This run uses the IHP SG13G2 PDK with a modified .lib file. The gates' delay, capacitance and power values were changed, so the results differ from those of the original IHP SG13G2. The other PDK files (.lef, .gds, wire RC) are unchanged.

==> src/rtl/muldiv_pkg.sv <==
// Shared encodings for the iterative multiply/divide unit: op codes, FSM states,
// iteration count and a magnitude helper.
package muldiv_pkg;

   localparam int XLEN = 32;
   localparam int ITER = 32;

   localparam logic [1:0] OP_MULT  = 2'b00;
   localparam logic [1:0] OP_MULTU = 2'b01;
   localparam logic [1:0] OP_DIV   = 2'b10;
   localparam logic [1:0] OP_DIVU  = 2'b11;

   typedef enum logic [1:0] {
      IDLE = 2'd0,
      RUN  = 2'd1,
      FIX  = 2'd2
   } state_t;

   // Two's-complement magnitude when neg is set, raw value otherwise.
   function automatic logic [XLEN-1:0] mag(input logic [XLEN-1:0] v, input logic neg);
      mag = neg ? (~v + 1'b1) : v;
   endfunction

endpackage

==> src/rtl/muldiv_signfix.sv <==
// Final result shaping: applies sign correction to the unsigned iteration result
// and substitutes the divide-by-zero result.
module muldiv_signfix
   import muldiv_pkg::*;
(
   input  logic            is_div,
   input  logic            neg_res,
   input  logic            neg_rem,
   input  logic            div_zero,
   input  logic [XLEN-1:0] a_orig,
   input  logic [63:0]     prod,
   input  logic [XLEN-1:0] quot,
   input  logic [XLEN-1:0] rem,
   output logic [XLEN-1:0] hi,
   output logic [XLEN-1:0] lo
);

   logic [63:0] prod_fix;

   always_comb begin
      prod_fix = neg_res ? (~prod + 64'd1) : prod;
      hi       = prod_fix[63:32];
      lo       = prod_fix[31:0];
      if (is_div) begin
         if (div_zero) begin
            lo = '1;
            hi = a_orig;
         end else begin
            lo = mag(quot, neg_res);
            hi = mag(rem, neg_rem);
         end
      end
   end

endmodule

==> src/rtl/muldiv_unit.sv <==
// Iterative 32-cycle MULT/MULTU/DIV/DIVU unit with HI/LO registers and MFHI/MFLO
// read mux; holds busy high for the pipeline to stall while an operation runs.
module muldiv_unit
   import muldiv_pkg::*;
(
   input  logic            clk,
   input  logic            rst,
   input  logic            start,
   input  logic [1:0]      op,
   input  logic [XLEN-1:0] a,
   input  logic [XLEN-1:0] b,
   input  logic            mthi,
   input  logic            mtlo,
   input  logic            sel_hi,
   output logic [XLEN-1:0] hilo_q,
   output logic            busy,
   output logic            done
);

   state_t          state_reg, state_next;
   logic [4:0]      count_reg;
   logic [63:0]     acc_reg;
   logic [XLEN-1:0] opnd_reg;
   logic [XLEN-1:0] rem_reg;
   logic [XLEN-1:0] a_orig_reg;
   logic            is_div_reg, neg_res_reg, neg_rem_reg, div_zero_reg;
   logic [XLEN-1:0] hi_reg, lo_reg;
   logic            done_reg;

   logic            is_signed, sign_a, sign_b;
   logic [XLEN-1:0] a_mag, b_mag;
   logic [32:0]     sum, shifted, diff;
   logic            ge;
   logic [XLEN-1:0] fix_hi, fix_lo;

   assign is_signed = ~op[0];
   assign sign_a    = is_signed & a[XLEN-1];
   assign sign_b    = is_signed & b[XLEN-1];
   assign a_mag     = mag(a, sign_a);
   assign b_mag     = mag(b, sign_b);

   // Multiply step: add multiplicand into the upper half when the current multiplier bit is set.
   assign sum     = {1'b0, acc_reg[63:32]} + (acc_reg[0] ? {1'b0, opnd_reg} : 33'd0);
   // Divide step: shift in the next dividend bit; a set bit 32 of shifted always fits the divisor.
   assign shifted = {rem_reg, acc_reg[31]};
   assign diff    = shifted - {1'b0, opnd_reg};
   assign ge      = shifted[32] | ~diff[32];

   always_ff @(posedge clk or posedge rst) begin
      if (rst) state_reg <= IDLE;
      else     state_reg <= state_next;
   end

   always_comb begin
      state_next = state_reg;
      case (state_reg)
         IDLE:    if (start) state_next = RUN;
         RUN:     if (count_reg == 5'(ITER - 1)) state_next = FIX;
         FIX:     state_next = IDLE;
         default: state_next = IDLE;
      endcase
   end

   always_comb begin
      busy = (state_reg != IDLE);
      done = done_reg;
   end

   muldiv_signfix u_signfix (
      .is_div   (is_div_reg),
      .neg_res  (neg_res_reg),
      .neg_rem  (neg_rem_reg),
      .div_zero (div_zero_reg),
      .a_orig   (a_orig_reg),
      .prod     (acc_reg),
      .quot     (acc_reg[31:0]),
      .rem      (rem_reg),
      .hi       (fix_hi),
      .lo       (fix_lo)
   );

   always_ff @(posedge clk or posedge rst) begin
      if (rst) begin
         count_reg    <= '0;
         acc_reg      <= '0;
         opnd_reg     <= '0;
         rem_reg      <= '0;
         a_orig_reg   <= '0;
         is_div_reg   <= 1'b0;
         neg_res_reg  <= 1'b0;
         neg_rem_reg  <= 1'b0;
         div_zero_reg <= 1'b0;
         hi_reg       <= '0;
         lo_reg       <= '0;
         done_reg     <= 1'b0;
      end else begin
         done_reg <= (state_reg == FIX);
         case (state_reg)
            IDLE: begin
               if (start) begin
                  count_reg    <= '0;
                  is_div_reg   <= op[1];
                  neg_res_reg  <= sign_a ^ sign_b;
                  neg_rem_reg  <= sign_a;
                  div_zero_reg <= (b == '0);
                  a_orig_reg   <= a;
                  rem_reg      <= '0;
                  if (op[1]) begin
                     acc_reg  <= {32'd0, a_mag};
                     opnd_reg <= b_mag;
                  end else begin
                     acc_reg  <= {32'd0, b_mag};
                     opnd_reg <= a_mag;
                  end
               end else begin
                  if (mthi) hi_reg <= a;
                  if (mtlo) lo_reg <= a;
               end
            end
            RUN: begin
               count_reg <= count_reg + 5'd1;
               if (is_div_reg) begin
                  acc_reg[31:0] <= {acc_reg[30:0], ge};
                  rem_reg       <= ge ? diff[31:0] : shifted[31:0];
               end else begin
                  acc_reg <= {sum, acc_reg[31:1]};
               end
            end
            FIX: begin
               hi_reg <= fix_hi;
               lo_reg <= fix_lo;
            end
            default: ;
         endcase
      end
   end

   assign hilo_q = sel_hi ? hi_reg : lo_reg;

endmodule
==> config.mk <==
export PLATFORM = ihp-sg13g2
export DESIGN_NAME = muldiv_unit
export DESIGN_NICKNAME = d
export VERILOG_FILES = /design/src/rtl/muldiv_pkg.sv /design/src/rtl/muldiv_signfix.sv /design/src/rtl/muldiv_unit.sv
export SDC_FILE = /design/constraint.sdc
export NUM_CORES = 1
export LEC_CHECK = 0
export BUFFER_PORTS_ARGS = -buffer_cell sg13g2_buf_2
export CORE_MARGIN = 24
export CORE_UTILIZATION = 27
export DETAILED_ROUTE_END_ITERATION = 12
export LIB_FILES = /design/modified/sg13g2_stdcell_typ_1p20V_25C.lib
export MAX_ROUTING_LAYER = Metal4
export PLACE_DENSITY = 0.4
export SYNTH_ARGS = -nofsm -noshare
export SYNTH_HDL_FRONTEND = slang
export SYNTH_SLANG_ARGS = --single-unit
==> constraint.sdc <==
create_clock -name clk -period 4.7 [get_ports clk]
set_clock_uncertainty 0.1 [all_clocks]
set_input_delay 0.47 -clock clk [delete_from_list [all_inputs] [get_ports clk]]
set_output_delay 0.47 -clock clk [all_outputs]
set_load 0.01 [all_outputs]
==> ihp-sg13g2_excerpts/config.mk <==
# Some lines of ihp-sg13g2/config.mk
# The design's config.mk overrides what is set with ?=.
export DONT_USE_CELLS += \
sg13g2_lgcp_1 \
sg13g2_sighold \
sg13g2_slgcp_1 \
sg13g2_dfrbp_2
export CORE_MARGIN ?= 17.5
export PLACE_DENSITY ?= 0.65
export MIN_ROUTING_LAYER    ?= Metal2
export MAX_ROUTING_LAYER    ?= Metal5
==> ihp-sg13g2_excerpts/tech.lef <==
# Some lines of ihp-sg13g2/lef/sg13g2_tech.lef
LAYER Metal2
  TYPE ROUTING ;
  DIRECTION VERTICAL ;
  PITCH 0.48 ;
  WIDTH 0.20 ;
END Metal2
LAYER Metal3
  TYPE ROUTING ;
  DIRECTION HORIZONTAL ;
  PITCH 0.42 ;
  WIDTH 0.20 ;
END Metal3
LAYER Metal4
  TYPE ROUTING ;
  DIRECTION VERTICAL ;
  PITCH 0.48 ;
  WIDTH 0.20 ;
END Metal4
LAYER Metal5
  TYPE ROUTING ;
  DIRECTION HORIZONTAL ;
  PITCH 0.42 ;
  WIDTH 0.20 ;
END Metal5
# Some lines of ihp-sg13g2/lef/sg13g2_stdcell.lef
SITE CoreSite
  CLASS CORE ;
  SIZE 0.48 BY 3.78 ;
END CoreSite
==> ihp-sg13g2_excerpts/setRC.tcl <==
# Some lines of ihp-sg13g2/setRC.tcl
# kohm/um and pF/um, for estimates until the routed wires are extracted.
set_layer_rc -layer Metal2 -resistance 2.53519E-03 -capacitance 1.69121E-04
set_layer_rc -layer Metal3 -resistance 1.54329E-03 -capacitance 1.82832E-04
set_layer_rc -layer Metal4 -resistance 6.31424E-04 -capacitance 1.66454E-04
set_layer_rc -layer Metal5 -resistance 6.84051E-04 -capacitance 8.57431E-05
set_wire_rc -signal -resistance 2.07259E-03 -capacitance 1.73072E-04
set_wire_rc -clock -resistance 2.48603E-03 -capacitance 1.44812E-04
==> ihp-sg13g2_excerpts/modified/cells.lib <==
/* modified .lib: these are not the original PDK's values */
/* Excerpt of the modified library that the flow read. Cells: for some kinds of gate, the type with
   the most instances after synthesis of the first run. It also covers part of the worst setup path
   after layout of the first run. Some of that path's arcs have their delay table, with only the
   index points near the path's slews and loads. Of an arc's conditions, only those that set its
   delay on the path are kept. The other tables are samples, cut to their first index points.
   Everything else is left out. */
/* /design/modified/sg13g2_stdcell_typ_1p20V_25C.lib (modified) */
library (sg13g2_stdcell_typ_1p20V_25C) {
  delay_model : table_lookup;
  capacitive_load_unit (1,pf);
  leakage_power_unit : "1pW";
  time_unit : "1ns";
  voltage_unit : "1V";
  nom_voltage : 1.2;
  power_lut_template (POWER_7x7ds1) {
    variable_1 : input_transition_time;
    variable_2 : total_output_net_capacitance;
  }
  lu_table_template (TIMING_DELAY_7x7ds1) {
    variable_1 : input_net_transition;
    variable_2 : total_output_net_capacitance;
  }
  power_lut_template (passive_POWER_7x1ds1) {
    variable_1 : input_transition_time;
  }
  cell (sg13g2_a21oi_1) {
    area : 9.072;
    cell_leakage_power : 87.0025;
    pin (Y) {
      direction : "output";
      function : "!((A1*A2)+B1)";
    }
    pin (A1) {
      direction : "input";
      capacitance : 0.00337559;
    }
    pin (A2) {
      direction : "input";
      capacitance : 0.00341543;
    }
    pin (B1) {
      direction : "input";
      capacitance : 0.00322368;
    }
  }
  cell (sg13g2_a221oi_1) {
    area : 14.5152;
    pin (Y) {
      direction : "output";
      function : "!((A1*A2)+(B1*B2)+C1)";
      timing () {
        related_pin : "A2";
        timing_sense : negative_unate;
        timing_type : combinational;
        when : "(A1 * !B1 * !B2 * !C1)";
        cell_fall (TIMING_DELAY_7x7ds1) {
          index_1 ("0.0186, 0.0966, 0.174, 0.3294");
          index_2 ("0.001, 0.0234, 0.039");
          values ( \
            "0.0380898, 0.107167, 0.152382", \
            "0.0609914, 0.132936, 0.178324", \
            "0.0773311, 0.155992, 0.20271", \
            "0.101952, 0.194748, 0.246164" \
          );
        }
      }
    }
    pin (A1) {
      direction : "input";
      capacitance : 0.00332254;
    }
    pin (A2) {
      direction : "input";
      capacitance : 0.00336277;
    }
    pin (B1) {
      direction : "input";
      capacitance : 0.00327547;
    }
    pin (B2) {
      direction : "input";
      capacitance : 0.00338306;
    }
    pin (C1) {
      direction : "input";
      capacitance : 0.00319861;
    }
  }
  cell (sg13g2_and2_1) {
    area : 9.072;
    cell_leakage_power : 72.9333;
    pin (X) {
      direction : "output";
      function : "(A*B)";
    }
    pin (A) {
      direction : "input";
      capacitance : 0.00246628;
    }
    pin (B) {
      direction : "input";
      capacitance : 0.00246004;
    }
  }
  cell (sg13g2_and4_1) {
    area : 14.5152;
    pin (X) {
      direction : "output";
      function : "(A*B*C*D)";
      timing () {
        related_pin : "C";
        timing_sense : positive_unate;
        timing_type : combinational;
        cell_rise (TIMING_DELAY_7x7ds1) {
          index_1 ("0.174, 0.3294");
          index_2 ("0.001, 0.0234, 0.039");
          values ( \
            "0.133604, 0.194553, 0.227358", \
            "0.158062, 0.221286, 0.254344" \
          );
        }
      }
    }
    pin (A) {
      direction : "input";
      capacitance : 0.00229868;
    }
    pin (B) {
      direction : "input";
      capacitance : 0.00242092;
    }
    pin (C) {
      direction : "input";
      capacitance : 0.00241645;
    }
    pin (D) {
      direction : "input";
      capacitance : 0.00242418;
    }
  }
  cell (sg13g2_buf_1) {
    area : 7.2576;
    cell_leakage_power : 84.9441;
    pin (X) {
      direction : "output";
      function : "A";
      timing () {
        related_pin : "A";
        timing_sense : positive_unate;
        timing_type : combinational;
        cell_fall (TIMING_DELAY_7x7ds1) {
          index_1 ("0.174, 0.3294");
          index_2 ("0.0234, 0.039");
          values ( \
            "0.104617, 0.127054", \
            "0.124537, 0.146913" \
          );
        }
      }
    }
    pin (A) {
      direction : "input";
      capacitance : 0.00271607;
    }
  }
  cell (sg13g2_dfrbpq_1) {
    area : 48.9888;
    cell_leakage_power : 260.363;
    pin (Q) {
      direction : "output";
      function : "IQ";
      timing () {
        related_pin : "CLK";
        timing_sense : non_unate;
        timing_type : rising_edge;
        cell_fall (TIMING_DELAY_7x7ds1) {
          index_1 ("0.0186, 0.0966");
          index_2 ("0.0234, 0.039, 0.0648");
          values ( \
            "0.19448, 0.22667, 0.279799", \
            "0.229573, 0.261891, 0.314992" \
          );
        }
      }
    }
    pin (CLK) {
      direction : "input";
      capacitance : 0.00232653;
      internal_power () {
        rise_power (passive_POWER_7x1ds1) {
          index_1 ("0.0186, 0.0966");
          values ( \
            "0.0100526, 0.00970106" \
          );
        }
      }
    }
    pin (D) {
      direction : "input";
      capacitance : 0.00119248;
    }
    pin (RESET_B) {
      direction : "input";
      capacitance : 0.00427279;
    }
    ff (IQ,IQN) {
      clear : "RESET_B'";
      clocked_on : "CLK";
      next_state : "D";
    }
  }
  cell (sg13g2_inv_1) {
    area : 5.4432;
    cell_leakage_power : 30.2415;
    pin (Y) {
      direction : "output";
      function : "!(A)";
      timing () {
        related_pin : "A";
        timing_sense : negative_unate;
        timing_type : combinational;
        cell_rise (TIMING_DELAY_7x7ds1) {
          index_1 ("0.0186, 0.0966");
          index_2 ("0.001, 0.0234");
          values ( \
            "0.0176856, 0.0730113", \
            "0.0342567, 0.109546" \
          );
        }
      }
    }
    pin (A) {
      direction : "input";
      capacitance : 0.00283878;
    }
  }
  cell (sg13g2_mux2_1) {
    area : 18.144;
    cell_leakage_power : 177.364;
    pin (X) {
      direction : "output";
      function : "(!S*A0)+(S*A1)";
      timing () {
        related_pin : "A0";
        timing_sense : positive_unate;
        timing_type : combinational;
        cell_rise (TIMING_DELAY_7x7ds1) {
          index_1 ("0.0186, 0.0966");
          index_2 ("0.001, 0.0234, 0.039");
          values ( \
            "0.0855388, 0.162, 0.210062", \
            "0.12399, 0.200812, 0.248977" \
          );
        }
      }
    }
    pin (A0) {
      direction : "input";
      capacitance : 0.00255811;
    }
    pin (A1) {
      direction : "input";
      capacitance : 0.00265384;
    }
    pin (S) {
      direction : "input";
      capacitance : 0.00464629;
    }
  }
  cell (sg13g2_nand2_1) {
    area : 7.2576;
    cell_leakage_power : 34.9356;
    pin (Y) {
      direction : "output";
      function : "!(A*B)";
    }
    pin (A) {
      direction : "input";
      capacitance : 0.0031168;
    }
    pin (B) {
      direction : "input";
      capacitance : 0.00321637;
    }
  }
  cell (sg13g2_nand4_1) {
    area : 10.8864;
    pin (Y) {
      direction : "output";
      function : "!(A*B*C*D)";
      timing () {
        related_pin : "B";
        timing_sense : negative_unate;
        timing_type : combinational;
        cell_fall (TIMING_DELAY_7x7ds1) {
          index_1 ("0.0186, 0.0966");
          index_2 ("0.001, 0.0234");
          values ( \
            "0.0512807, 0.179423", \
            "0.0699152, 0.202482" \
          );
        }
      }
    }
    pin (A) {
      direction : "input";
      capacitance : 0.00310071;
    }
    pin (B) {
      direction : "input";
      capacitance : 0.00325117;
    }
    pin (C) {
      direction : "input";
      capacitance : 0.0032714;
    }
    pin (D) {
      direction : "input";
      capacitance : 0.00323929;
    }
  }
  cell (sg13g2_nor2_1) {
    area : 7.2576;
    cell_leakage_power : 30.6817;
    pin (Y) {
      direction : "output";
      function : "!(A+B)";
    }
    pin (A) {
      direction : "input";
      capacitance : 0.00334475;
    }
    pin (B) {
      direction : "input";
      capacitance : 0.00321097;
    }
  }
  cell (sg13g2_nor4_2) {
    area : 21.7728;
    pin (Y) {
      direction : "output";
      function : "!(A+B+C+D)";
      timing () {
        related_pin : "C";
        timing_sense : negative_unate;
        timing_type : combinational;
        cell_rise (TIMING_DELAY_7x7ds1) {
          index_1 ("0.0966, 0.174, 0.3294");
          index_2 ("0.001, 0.0468");
          values ( \
            "0.131288, 0.447597", \
            "0.149431, 0.475285", \
            "0.175454, 0.531389" \
          );
        }
      }
    }
    pin (A) {
      direction : "input";
      capacitance : 0.00633477;
    }
    pin (B) {
      direction : "input";
      capacitance : 0.00628888;
    }
    pin (C) {
      direction : "input";
      capacitance : 0.00623927;
    }
    pin (D) {
      direction : "input";
      capacitance : 0.00608737;
    }
  }
  cell (sg13g2_o21ai_1) {
    area : 9.072;
    cell_leakage_power : 65.8528;
    pin (Y) {
      direction : "output";
      function : "!((A1+A2)*B1)";
      timing () {
        related_pin : "A2";
        timing_sense : negative_unate;
        timing_type : combinational;
        cell_rise (TIMING_DELAY_7x7ds1) {
          index_1 ("0.0186, 0.0966");
          index_2 ("0.001, 0.0234");
          values ( \
            "0.0543899, 0.201219", \
            "0.0817446, 0.234353" \
          );
        }
      }
      internal_power () {
        related_pin : "B1";
        rise_power (POWER_7x7ds1) {
          index_1 ("0.0186, 0.0966, 0.174");
          index_2 ("0.001, 0.0234, 0.039");
          values ( \
            "0.000914854, 0.00119228, 0.00118816", \
            "0.000832005, 0.00106478, 0.00108583", \
            "0.000912103, 0.000986637, 0.0010603" \
          );
        }
      }
    }
    pin (A1) {
      direction : "input";
      capacitance : 0.00337155;
    }
    pin (A2) {
      direction : "input";
      capacitance : 0.0033406;
    }
    pin (B1) {
      direction : "input";
      capacitance : 0.00320963;
    }
  }
  cell (sg13g2_or2_1) {
    area : 9.072;
    cell_leakage_power : 89.6181;
    pin (X) {
      direction : "output";
      function : "(A+B)";
    }
    pin (A) {
      direction : "input";
      capacitance : 0.00229594;
    }
    pin (B) {
      direction : "input";
      capacitance : 0.00213632;
    }
  }
  cell (sg13g2_or4_1) {
    area : 14.5152;
    pin (X) {
      direction : "output";
      function : "(A+B+C+D)";
      timing () {
        related_pin : "A";
        timing_sense : positive_unate;
        timing_type : combinational;
        cell_fall (TIMING_DELAY_7x7ds1) {
          index_1 ("0.0186, 0.0966");
          index_2 ("0.001, 0.0234");
          values ( \
            "0.171419, 0.251429", \
            "0.195509, 0.2755" \
          );
        }
      }
    }
    pin (A) {
      direction : "input";
      capacitance : 0.0024067;
    }
    pin (B) {
      direction : "input";
      capacitance : 0.00232235;
    }
    pin (C) {
      direction : "input";
      capacitance : 0.00229188;
    }
    pin (D) {
      direction : "input";
      capacitance : 0.00221553;
    }
  }
  cell (sg13g2_xnor2_1) {
    area : 14.5152;
    cell_leakage_power : 151.918;
    pin (Y) {
      direction : "output";
      function : "!(A^B)";
      timing () {
        related_pin : "B";
        timing_sense : positive_unate;
        timing_type : combinational;
        when : "A";
        cell_rise (TIMING_DELAY_7x7ds1) {
          index_1 ("0.0186, 0.0966, 0.174, 0.3294");
          index_2 ("0.001, 0.0234, 0.039");
          values ( \
            "0.077602, 0.153781, 0.202583", \
            "0.114377, 0.192275, 0.24153", \
            "0.138714, 0.217631, 0.267121", \
            "0.17309, 0.254853, 0.304105" \
          );
        }
      }
      internal_power () {
        related_pin : "B";
        rise_power (POWER_7x7ds1) {
          index_1 ("0.0186, 0.0966, 0.174");
          index_2 ("0.001, 0.0234, 0.039");
          values ( \
            "0.00509098, 0.00506982, 0.00495432", \
            "0.00487518, 0.00497608, 0.00495156", \
            "0.00487875, 0.004985, 0.0049498" \
          );
        }
      }
    }
    pin (A) {
      direction : "input";
      capacitance : 0.00680237;
    }
    pin (B) {
      direction : "input";
      capacitance : 0.00615686;
    }
  }
}
The following results are with the modified .lib, not the original.
==> Word-level counts from Yosys, hierarchy flattened <==
Cells that the tools add are included.
{ "word_totals": {"regBits": 236, "in_bits": 72, "out_inout_bits": 34, "word_cells": 87} }
{ "op_classes": {"addsub": 8, "n_eq_ne": 10, "n_mux": 32, "bitwise": 11, "n_reduce_logical": 12} }
{ "ops": {"columns": ["operator", "n"], "rows": [
  ["32-bit 2-to-1 mux", 21],
  ["32-bit one-hot mux with 2 select lines", 3],
  ["32-bit by 1-bit adder with 32-bit output (second input constant)", 4],
  ["64-bit 2-to-1 mux", 2],
  ["32-bit NOT", 4],
  ["64-bit one-hot mux with 2 select lines", 1],
  ["64-bit by 1-bit adder with 64-bit output (second input constant)", 1],
  ["64-bit NOT", 1],
  ["32-bit by 32-bit adder with 33-bit output", 1],
  ["33-bit by 32-bit subtractor with 33-bit output", 1],
  ["32-bit logical NOT", 1],
  ["2-bit != test (second input constant)", 7],
  ["3-bit AND reduction", 4],
  ["5-bit one-hot mux with 2 select lines", 1],
  ["2-bit AND reduction", 3],
  ["2-bit nonzero test", 3],
  ["5-bit by 1-bit adder with 5-bit output (second input constant)", 1],
  ["5-bit equality test (second input constant)", 1],
  ["5-bit 2-to-1 mux", 1],
  ["2-bit 2-to-1 mux", 2],
  ["2-bit one-hot mux with 2 select lines", 1],
  ["1-bit AND", 2],
  ["2-bit by 1-bit equality test with 1-bit output (second input constant)", 1],
  ["2-bit equality test (second input constant)", 1],
  ["4 further kinds", 5]
]} }

==> Longest topological paths before layout <==
Gate-level depths: netlist of the first run.
{ "logic_depth": {"ltp_word": 6, "depth_mapped": 20, "depth_no_buf": 15} }

==> By module <==
From an unflattened synthesis of the first run, not the netlist that was laid out.
{ "hier_totals": {"hier_cells": 2873, "hier_area_um2": 37279.2} }
{ "modules_own_cells": {"columns": ["module", "instances", "cells_each", "area_per_inst_um2", "seq_area_each_um2"], "rows": [
  ["muldiv_unit", 1, 2195, 30237.0, 11561.4],
  ["muldiv_signfix", 1, 678, 7042.1, 0.0]
]} }

==> Worst setup path before layout of the first run <==
No wires, ideal clock.
{ "synth_timing": {"path_type": "input port to flip-flop", "startpoint": "input port b[0]", "endpoint": "register opnd_reg[28]", "arrival_time_ps": 2358, "setup_slack_ps": 2127, "cell_stages": 18, "path_cell_list": "buf_2 -> nor4_2 -> and4_1 -> nand2b_2 -> nor4_2 -> nand4_1 -> buf_2 -> or4_1 -> buf_2 -> nor3_2 -> nand2b_2 -> or3_1 -> buf_2 -> nor3_2 -> nor2_1 -> xor2_1 -> mux2_1 -> mux2_1"} }
{ "synth_between": {"elab_chain_cells": 4} }
{ "synth_lines": {"columns": ["item", "line_no", "text"], "rows": [
  ["from (decl)", "muldiv_unit.sv:11", "input logic [XLEN-1:0] b,"],
  ["32-bit NOT", "muldiv_pkg.sv:21", "mag = neg ? (~v + 1'b1) : v;"],
  ["32-bit by 1-bit adder with 32-bit output", "muldiv_pkg.sv:21", null],
  ["32-bit 2-to-1 mux", "muldiv_pkg.sv:21", null],
  ["32-bit 2-to-1 mux", "muldiv_unit.sv:108", "if (op[1]) begin"],
  ["to (signal assigned)", "muldiv_unit.sv:110", "opnd_reg <= b_mag;"],
  ["to (signal assigned)", "muldiv_unit.sv:113", "opnd_reg <= a_mag;"],
  ["to (decl)", "muldiv_unit.sv:23", "logic [XLEN-1:0] opnd_reg;"]
]} }
Every way passes these cells.
A chain may end at the register's enable or synchronous reset.

==> Worst setup path in the final report of the first run <==
{ "layout_timing": {"startpoint": "register acc_reg[1]", "endpoint": "register hi_reg[31]"} }
{ "layout_between": {"elab_chain_cells": 5} }
{ "layout_lines": {"columns": ["item", "line_no", "text"], "rows": [
  ["from (decl)", "muldiv_unit.sv:22", "logic [63:0] acc_reg;"],
  ["from (signal assigned)", "muldiv_unit.sv:109", "acc_reg <= {32'd0, a_mag};"],
  ["from (signal assigned)", "muldiv_unit.sv:112", "acc_reg <= {32'd0, b_mag};"],
  ["from (signal assigned)", "muldiv_unit.sv:123", "acc_reg[31:0] <= {acc_reg[30:0], ge};"],
  ["64-bit NOT", "muldiv_signfix.sv:21", "prod_fix = neg_res ? (~prod + 64'd1) : prod;"],
  ["64-bit by 1-bit adder with 64-bit output", "muldiv_signfix.sv:21", null],
  ["64-bit 2-to-1 mux", "muldiv_signfix.sv:21", null],
  ["32-bit 2-to-1 mux", "muldiv_signfix.sv:24", "if (is_div) begin"],
  ["32-bit one-hot mux with 2 select lines", "muldiv_unit.sv:98", "case (state_reg)"],
  ["to (signal assigned)", "muldiv_unit.sv:130", "hi_reg <= fix_hi;"],
  ["to (decl)", "muldiv_unit.sv:27", "logic [XLEN-1:0] hi_reg, lo_reg;"]
]} }
Every way passes these cells.

==> Cells and area after synthesis of the first run, for the excerpt's cell types <==
{ "synth_cell_usage": {"columns": ["lib_cell", "n", "area_um2"], "rows": [
  ["o21ai_1", 341, 3093.6],
  ["nand2_1", 325, 2358.7],
  ["buf_1", 289, 2097.4],
  ["dfrbpq_1", 236, 11561.4],
  ["nor2_1", 209, 1516.8],
  ["xnor2_1", 193, 2801.4],
  ["a21oi_1", 180, 1633.0],
  ["inv_1", 122, 664.1],
  ["mux2_1", 75, 1360.8],
  ["a221oi_1", 51, 740.3],
  ["and2_1", 42, 381.0],
  ["or2_1", 25, 226.8],
  ["nand4_1", 22, 239.5],
  ["or4_1", 11, 159.7],
  ["nor4_2", 10, 217.7],
  ["and4_1", 3, 43.5],
  ["other types (22)", 490, 5440.6],
  ["all cells", 2624, 34536.3]
]} }

==> Cell delays on the worst setup path of the routed design of the first run <==
Extracted parasitics: loads include the wires, and delays are computed at the effective capacitance, not at the whole load.
{ "layout_path_start": {"path_type": "flip-flop to flip-flop", "launch_clk_at_ns": 0.1852} }
{ "layout_path_arcs": {"columns": ["lib_cell", "arc", "edge_in_out", "wire_delay_in_ns", "input_transition_ns", "fanout", "load_pF", "arc_delay_ns"], "rows": [
  ["dfrbpq_1", "CLK->Q", "rise->fall", 0.0000, 0.0144, 7, 0.0368, 0.2200],
  ["nor4_2", "A->Y", "fall->rise", 0.0004, 0.1098, 3, 0.0152, 0.2562],
  ["and4_1", "C->X", "rise->rise", 0.0003, 0.2117, 4, 0.0171, 0.1835],
  ["nand4_1", "B->Y", "rise->fall", 0.0002, 0.0676, 3, 0.0150, 0.1450],
  ["nor4_2", "C->Y", "fall->rise", 0.0002, 0.1420, 3, 0.0180, 0.2610],
  ["nand3b_1", "B->Y", "rise->fall", 0.0005, 0.2394, 6, 0.0308, 0.2345],
  ["nor3_2", "A->Y", "fall->rise", 0.0005, 0.2058, 2, 0.0169, 0.2157],
  ["nand4_1", "A->Y", "rise->fall", 0.0004, 0.1661, 6, 0.0353, 0.2828],
  ["buf_1", "A->X", "fall->fall", 0.0010, 0.2938, 4, 0.0305, 0.1296],
  ["or4_1", "A->X", "fall->fall", 0.0011, 0.0658, 4, 0.0226, 0.2627],
  ["nor3_2", "B->Y", "fall->rise", 0.0003, 0.0995, 2, 0.0085, 0.1413],
  ["nand2_1", "B->Y", "rise->fall", 0.0000, 0.1068, 2, 0.0100, 0.0755],
  ["o21ai_1", "A2->Y", "fall->rise", 0.0001, 0.0537, 1, 0.0076, 0.1109],
  ["xnor2_1", "B->Y", "rise->rise", 0.0001, 0.1076, 1, 0.0056, 0.1337],
  ["a221oi_1", "A2->Y", "rise->fall", 0.0001, 0.0985, 1, 0.0036, 0.0697]
]} }
{ "layout_capture": {"arrival_time_ns": 2.9125, "required_ns": 4.6348, "setup_slack_ns": 1.7222} }

The following results are with the modified .lib, not the original.
==> impl_metrics.toml, run 1 <==
[outcome]
status = "completed"

[critical_path]
r2r_end = "hi_reg[31]"
crit_slowest_cell = "nand4_1"
arrival_ns = 2.91
reg2reg_slack_ns = 1.72
cp_top_family = "simple AND/OR/NAND/NOR gates"
crit_chain = "nor4_2 > and4_1 > nand4_1 > nor4_2 > nand3b_1 > nor3_2 > nand4_1 > buf_1 > or4_1 > nor3_2 > nand2_1 > o21ai_1 > xnor2_1 > a221oi_1"
path_buf_inv = 1
setup.worst_path.end_class = "register"
cp_max_fo = 7
reg2reg_from = "acc_reg[1]"
cp-start-kind = "register"
r2r_cells = 14
crit_type = "register to register"
crit_required_ns = 4.63
cpPeakStageDelay_ns = 0.28

[worst_hold_path]
hp-class = "register to register"
holdPathStages = 2
holdPathEnd = "a_orig_reg[4]"
min_from = "a_orig_reg[4]"

[detailed_routing]
wirelength_mm = 108
dr_wl_metal3_mm = 48.8
drt_iter0_drc = 1214
metal2Wirelength_mm = 56.0
wl_metal4_mm = 2.94
drt_first_pass_iters = 5
wl_per_cell_um = 39.9
ant_nets = 0
drc_errors = 0
vias = 18300
vias_per_cell = 6.77

[grt]
metal3_usage_pct = 13.6
antenna_found_initial = 0
grt_usage_pct = 11.5
use_metal2_pct = 20.3
metal4_usage_pct = 0.0787
grt_max_degree = 9
grt_pass1_wl_mm = 153
grt_pass1_vias = 18600
grt_overflow = 0
busiest_layer = "Metal2"

[cts]
cts_resized = 0
cts.sinks = 236
htree_levels = 3
clk-insertion-delay-late_ns = 0.18
clockBufferDepth = 3
post-cts-setup-buffer-count = 0
ctsHoldBuffers = 0
numCtsBuffers = 39
cts_tree = "built"
clkTransAtPathRegs_ns = 0.01
clockRootBuffer = "buf_16"

[sta]
setup_tns_ns = 0
drv_fanout = 0
min_period_ns = 2.98
setup_viol = 0
slew_headroom_pct = 77.0
fmax_ghz = 0.336
post-route-period-util_pct = 63.4
worst_pin_slew_ns = 0.577
hold_viol = 0
drv_slew = 0
rsz0062_at_grt = "false"

[final_layout]
drive_above_1_share_pct = 6.41
finalNetCount = 2772
largest_reg_flops = 64
layout_common_cells = "341 x o21ai_1, 325 x nand2_1, 247 x buf_1, 236 x dfrbpq_1, 209 x nor2_1"
final_util_pct = 29.2
fillCellCount = 8686
regArea_um2 = 11600
multi_input_comb_area_um2 = 19900
diodes = 0
final_common_cell = "o21ai_1"
syn_to_final_growth_pct = 6.30

[floorplanning]
std_cell_rows = 93
initial_core_util_pct = 27.5
die_y_um = 406
nWellTaps = 0
die_x_um = 406
die_area_um2 = 165000
core_um2 = 126000
io_pins = 106

[placement]
gp_congestion = 0.649
portBuffers = 105
dp_hpwl_mm = 89.4

[synth]
yosys_warnings = 1
syn_inst = 2624
synth_area_um2 = 34500
synth_fp_nets = 2696
ys_seq_elements = 236
syn_avg_cell_area_um2 = 13.2
yosysSeqAreaShare_pct = 33.5
synth_cell_types = 38

[power]
p_leak_uw = 4.41
ir_drop_uv = 7220
power_density_nw_per_um2 = 298

[run]
cap_violations = 0
==> final cells by class <==
class | instances | area share (%)
timing repair buffer | 352 | 7.48
inverter | 123 | 1.83
clock buffer | 42 | 5.13
multi-input combinational | 1948 | 54.1
sequential | 236 | 31.5
==> metrics by stage <==
step	power, µW	cell area [µm²]	cells	hold slack (ns)	setup slack (ns)
after floorplan	7810	34500	2624	0.132	1.07
after global placement	9530	34800	2659	0.140	1.68
after detailed placement	9550	34800	2659	0.146	1.64
after CTS	11000	36700	2701	0.150	1.70
after global routing	11800	36700	2701	0.161	1.40
final	10900	36700	2701	0.147	1.72
==> worst reg2reg max path: stages, from the launching register on <==
cell	delay, ns
dfrbpq_1	0.22
nor4_2	0.26
and4_1	0.18
nand4_1	0.15
nor4_2	0.26
nand3b_1	0.24
nor3_2	0.22
nand4_1	0.28
buf_1	0.13
or4_1	0.26
nor3_2	0.14
nand2_1	0.08
o21ai_1	0.11
xnor2_1	0.13
a221oi_1	0.07
==> cell usage after synthesis, drive strengths merged <==
library cell / count / area (µm²)
o21ai: 341 / 3090
nand2: 327 / 2380
buf: 317 / 2450
dfrbpq: 236 / 11600
nor2: 210 / 1530
xnor2: 193 / 2800
a21oi: 180 / 1630
inv: 123 / 671
nand2b: 92 / 851
mux2: 75 / 1360
a22oi: 68 / 738
xor2: 67 / 973
nor3: 52 / 523
a21o: 51 / 648
a221oi: 51 / 740
and2: 42 / 381
nor2b: 41 / 376
nand3: 40 / 363
or2: 26 / 238
nand4: 22 / 240
nor4: 21 / 337
nand3b: 18 / 229
or4: 11 / 160
or3: 9 / 114
and3: 8 / 102
and4: 3 / 43.5
==> power by group <==
part	switching (µW)	internal (µW)
Clock	699	709
Combinational	3480	1500
Sequential	825	3720
Total	5000	5930
==> cells by family (layout without fill, tap and decap cells) <==
family	Yosys count	after routing	synth area share [%]
AOI/OAI and AO/OA	691	691	19.8
xor gates and xnor gates	260	260	10.9
buffers and inverters	440	517	9.05
DFF	236	236	33.5
muxes	75	75	3.94
and+or+nand+nor	922	922	22.8
==> per-layer routing <==
metal   part of all wire, %  vias to the layer above
Metal5                    0                        -
Metal4                  2.7                        0
Metal1                    -                     9088
Metal2                   52                     8786
Metal3                   45                      416
==> how the worst max path moves through the flow <==
stage	slack, ns	end	start	depth (start not counted)
4_1_cts	1.70	hi_reg[31]	acc_reg[1]	14
3_3_place_gp	1.68	opnd_reg[30]	b[0]	16
2_1_floorplan	1.07	a_orig_reg[0]	rst	1
3_5_place_dp	1.64	opnd_reg[30]	b[0]	16
6_report	1.72	hi_reg[31]	acc_reg[1]	14
5_1_grt	1.40	hi_reg[31]	acc_reg[1]	14
Power figures use the tool's default switching activity.
==> inputs of run 2 (changes only) <==
Clock period 4.7 ns to 2.8 ns, I/O delays scaled along.
The following results are with the modified .lib, not the original.
==> impl_metrics.toml, run 2 (synthesis results as in run 1) <==
[outcome]
status = "completed"

[sta]
worst_pin_slew_ns = 0.661
rsz0062_at_grt = "true"
drv_fanout = 0
hold_viol = 0
min_period_ns = 2.59
post-route-period-util_pct = 92.6
layout_setup_ws_ns = 0.207
drv_slew = 0
setup_viol = 0
fmax_ghz = 0.386
slew_headroom_pct = 73.6

[detailed_routing]
drc_errors = 0
metal2Wirelength_mm = 54.4
ant_nets = 0
wirelength_mm = 107
wl_per_cell_um = 38.7
top_layer = "Metal4"
vias_per_cell = 6.68
vias = 18500
wl_metal4_mm = 4.00
dr_wl_metal3_mm = 48.7
drt_iter0_drc = 994
drt_first_pass_iters = 6

[cts]
numCtsBuffers = 39
clk-insertion-delay-late_ns = 0.18
clkTransAtPathRegs_ns = 0.02
htree_levels = 3
clockRootBuffer = "buf_16"
cts.sinks = 236
cts_tree = "built"
clockBufferDepth = 3
ctsHoldBuffers = 0

[final_layout]
layout_common_cells = "341 x o21ai_1, 325 x nand2_1, 303 x buf_1, 236 x dfrbpq_1, 209 x nor2_1"
syn_to_final_growth_pct = 7.82
diodes = 0
fillCellCount = 8626
final_common_cell = "o21ai_1"
drive_above_1_share_pct = 6.72
finalNetCount = 2839
layoutNonFillerInstCount = 2768
regArea_um2 = 11600
largest_reg_flops = 64
multi_input_comb_area_um2 = 19900

[critical_path]
crit_top_cell = "buf_1"
crit_required_ns = 2.75
cpPeakStageDelay_ns = 0.27
cp-start-kind = "register"
crit_slowest_cell = "or4_1"
r2r_end = "hi_reg[31]"
reg2reg_slack_ns = 0.21
cp_max_fo = 4
arrival_ns = 2.54
crit_type = "register to register"
r2r_cells = 18
reg2reg_from = "rem_reg[0]"
crit_chain = "or4_1 > nor4_2 > nand3b_1 > buf_1 > nor4_2 > buf_1 > nand4_1 > or4_1 > nor4_1 > buf_1 > a21oi_1 > or3_1 > o21ai_1 > xor2_1 > buf_1 > nor2_1 > a21oi_1 > a221oi_1"
setup.worst_path.end_class = "register"

[worst_hold_path]
min_from = "a_orig_reg[21]"
holdPathStages = 2
holdPathEnd = "a_orig_reg[21]"
hp-class = "register to register"

[grt]
grt_pass1_vias = 18800
grt_overflow = 0
grt_usage_pct = 11.5
grt_pass1_wl_mm = 152
grt_max_degree = 9
antenna_found_initial = 0

[floorplanning]
std_cell_rows = 93
io_pins = 106
initial_core_util_pct = 27.5
nWellTaps = 0
die_x_um = 406
core_um2 = 126000
die_area_um2 = 165000
die_y_um = 406

[placement]
dp_hpwl_mm = 88.7
gp_congestion = 0.656
portBuffers = 105
dp_slack_ns = 0.0949
dp_cells = 2722

[power]
p_leak_uw = 4.40
ir_drop_uv = 10800
power_density_nw_per_um2 = 495

[run]
cap_violations = 0
==> run 2: critical path, delay by kind of cell (launching register included) <==
kind                      cells  cell delay (ns)
DFF                           1             0.15
and+or+nand+nor               9             1.48
buffers and inverters         4             0.32
xor gates and xnor gates      1             0.11
AOI/OAI and AO/OA             4             0.30
==> run 2: where the power goes <==
part	switching [µW]	internal, µW
sequential	1210	6250
clock	1180	1190
combinational	6010	2590
total	8410	10000
==> run 2: routing by layer <==
layer   up-vias  GRT usage, %
Metal4        0         0.289
Metal3      431          13.8
Metal1     9208             -
Metal2     8847          19.8
Metal5        -             -
==> run 2: layout make-up <==
| type | instances | area share [%] |
|---|---|---|
| multi-input combinational | 1948 | 53.3 |
| inverter | 123 | 1.81 |
| clock buffer | 42 | 5.06 |
| timing repair buffer | 419 | 8.76 |
| sequential | 236 | 31.0 |
==> run 2: timing repair <==
item,in CTS,in global routing
endpoints found under the setup margin,0,19
gates resized for setup,0,1
setup buffers,0,4
==> run 2: metrics by stage <==
step | area (µm²) | hold slack (ns) | total power (µW) | setup TNS, ns | utilization [%]
2_1_floorplan | 34500 | 0.132 | 13100 | 0 | -
3_3_place_gp | 35300 | 0.141 | 16100 | 0 | 28.1
3_5_place_dp | 35300 | 0.143 | 16100 | 0 | 28.1
4_1_cts | 37200 | 0.147 | 18500 | 0 | 29.6
5_1_grt | 37200 | 0.160 | 20000 | -0.0130 | 29.6
6_report | 37200 | 0.145 | 18400 | 0 | 29.6
==> run 2: how the worst max path moves through the flow <==
| stage | start | to | slack (ns) | depth (start not counted) |
|---|---|---|---|---|
| after detailed placement | acc_reg[2] | hi_reg[31] | 0.09 | 14 |
| after floorplan | b[0] | opnd_reg[28] | 0.42 | 18 |
| after global placement | a[0] | opnd_reg[31] | 0.15 | 15 |
| after CTS | acc_reg[2] | hi_reg[31] | 0.07 | 14 |
| final | rem_reg[0] | hi_reg[31] | 0.21 | 18 |
| after global routing | acc_reg[2] | hi_reg[7] | -0.01 | 15 |
==> inputs of run 3 (changes only) <==
Settings changed: GPL_TIMING_DRIVEN set to 0.
The following results are with the modified .lib, not the original.
==> impl_metrics.toml, run 3 (synthesis results as in run 1) <==
[run]
cap_violations = 0

[detailed_routing]
vias_per_cell = 6.77
wl_per_cell_um = 44.8
ant_nets = 0
top_layer = "Metal4"
dr_wl_metal3_mm = 62.8
drc_errors = 0
vias = 20200
metal2Wirelength_mm = 65.3
drt_first_pass_iters = 5
drt_iter0_drc = 1411
wirelength_mm = 134
wl_metal4_mm = 5.47

[power]
pwr-share-comb_pct = 53.8
switching_power_uw = 9510
power_density_nw_per_um2 = 506
p_leak_uw = 4.31
clkPwrFrac_pct = 12.3
p_total_uw = 19700
p_int_uw = 10200
p_sw_share_pct = 48.2
ir_drop_uv = 17500
p_seq_share_pct = 33.9

[floorplanning]
io_pins = 106
core_um2 = 126000
die_x_um = 406
nWellTaps = 0
die_area_um2 = 165000
initial_core_util_pct = 27.5
std_cell_rows = 93
die_y_um = 406

[final_layout]
regArea_um2 = 11600
design_area_um2 = 39000
diodes = 0
multi_input_comb_area_um2 = 19900
largest_reg_flops = 64
fillCellCount = 8617
final_common_cell = "buf_1"
drive_above_1_share_pct = 7.41
finalNetCount = 3055
layout_common_cells = "495 x buf_1, 341 x o21ai_1, 325 x nand2_1, 236 x dfrbpq_1, 206 x nor2_1"
syn_to_final_growth_pct = 13.0

[outcome]
status = "completed"

[critical_path]
r2r_cells = 22
cpPeakStageDelay_ns = 0.22
cp-endpoint = "hi_reg[25]"
arrival_ns = 2.69
cp-startpoint = "acc_reg[0]"
r2r_end = "hi_reg[25]"
cp-start-kind = "register"
crit_required_ns = 2.76
crit_slowest_cell = "o21ai_1"
crit_type = "register to register"
reg2reg_from = "acc_reg[0]"
reg2reg_slack_ns = 0.07
crit_chain = "buf_2 > nor4_2 > and4_1 > buf_1 > nand4_1 > buf_2 > nor4_2 > nand3b_1 > buf_2 > nor3_2 > buf_2 > nand4_1 > buf_2 > buf_2 > nor2_2 > nand3_1 > buf_1 > o21ai_1 > xnor2_1 > o21ai_1 > o21ai_1 > o21ai_1"
crit_top_cell = "buf_2"
setup.worst_path.end_class = "register"
cp_max_fo = 8

[cts]
clk-insertion-delay-late_ns = 0.18
clockRootBuffer = "buf_16"
clkTransAtPathRegs_ns = 0.02
ctsHoldBuffers = 0
clockBufferDepth = 3
cts_tree = "built"
htree_levels = 3
numCtsBuffers = 39
cts.sinks = 236

[grt]
antenna_found_initial = 0
grt_pass1_vias = 20100
grt_max_degree = 9
grt_usage_pct = 14.2
grt_overflow = 0
grt_pass1_wl_mm = 183

[sta]
drv_fanout = 0
worst_pin_slew_ns = 0.535
layout_setup_ws_ns = 0.0679
fin_hold_ws_ns = 0.149
hold_viol = 0
slew_headroom_pct = 78.7
fmax_ghz = 0.366
post-route-period-util_pct = 97.6
drv_slew = 0
rsz0062_at_grt = "true"
min_period_ns = 2.73
setup_viol = 0

[worst_hold_path]
hp-class = "register to register"

[placement]
dp_hpwl_mm = 111
gp_congestion = 0.642
dp_slack_ns = -0.240
portBuffers = 90
place_area_um2 = 36800
## run 3: cell type report
type | instances | area share (%)
flip-flops and latches | 236 | 29.6
multi-input cells | 1948 | 51.1
inverters | 123 | 1.73
plain buffers | 316 | 6.29
clock buffers | 42 | 4.83
repair buffers | 319 | 6.47
## run 3: worst min-delay path by stage
stage                         from             end  slack [ns]  cells past startpoint
floorplan           a_orig_reg[11]  a_orig_reg[11]        0.13                      2
global placement    a_orig_reg[13]  a_orig_reg[13]        0.14                      2
detailed placement  a_orig_reg[11]  a_orig_reg[11]        0.15                      2
CTS                          a[30]      hi_reg[30]        0.12                      3
global route                 a[30]      hi_reg[30]        0.13                      3
finish              a_orig_reg[18]  a_orig_reg[18]        0.15                      2
## run 3: layer usage
layer | vias up | GRT usage (%)
Metal1 | 9656 | -
Metal2 | 9876 | 24.3
Metal3 | 658 | 17.5
Metal4 | 0 | 0.170
Metal5 | - | -
## run 3: critical path: cells and delay by family (launching register included)
kind | cells | cell delay, ns
AO/OA/AOI/OAI | 4 | 0.50
XOR/XNOR | 1 | 0.18
buffers and inverters | 8 | 0.67
AND/OR/NAND/NOR | 9 | 1.02
flip-flops | 1 | 0.15
## run 3: what timing repair did
| item | in CTS | in global routing |
|---|---|---|
| hold endpoints to repair | 0 | 0 |
| setup buffers | 4 | 24 |
| resized for setup | 3 | 21 |
| endpoints found under the setup margin | 9 | 44 |
| pin swaps | 7 | 26 |
## run 3: per-stage QoR
| step | TNS [ns] | instances | util (%) |
|---|---|---|---|
| after floorplan | 0 | 2624 | - |
| final | 0 | 2984 | 31.0 |
| after detailed placement | -1.14 | 2915 | 29.3 |
| after global routing | -0.0867 | 2984 | 31.0 |
| after CTS | -0.0291 | 2961 | 30.8 |
| after global placement | -67.22 | 2714 | 28.1 |
## run 3: power groups by stage
stage	Clock (µW)	Combinational (µW)	Sequential, µW
4_1_cts	2440	10500	6680
3_3_place_gp	0	9900	6720
2_1_floorplan	0	6530	6550
6_report	2430	10600	6690
3_5_place_dp	0	10400	6700
5_1_grt	2570	11800	6770
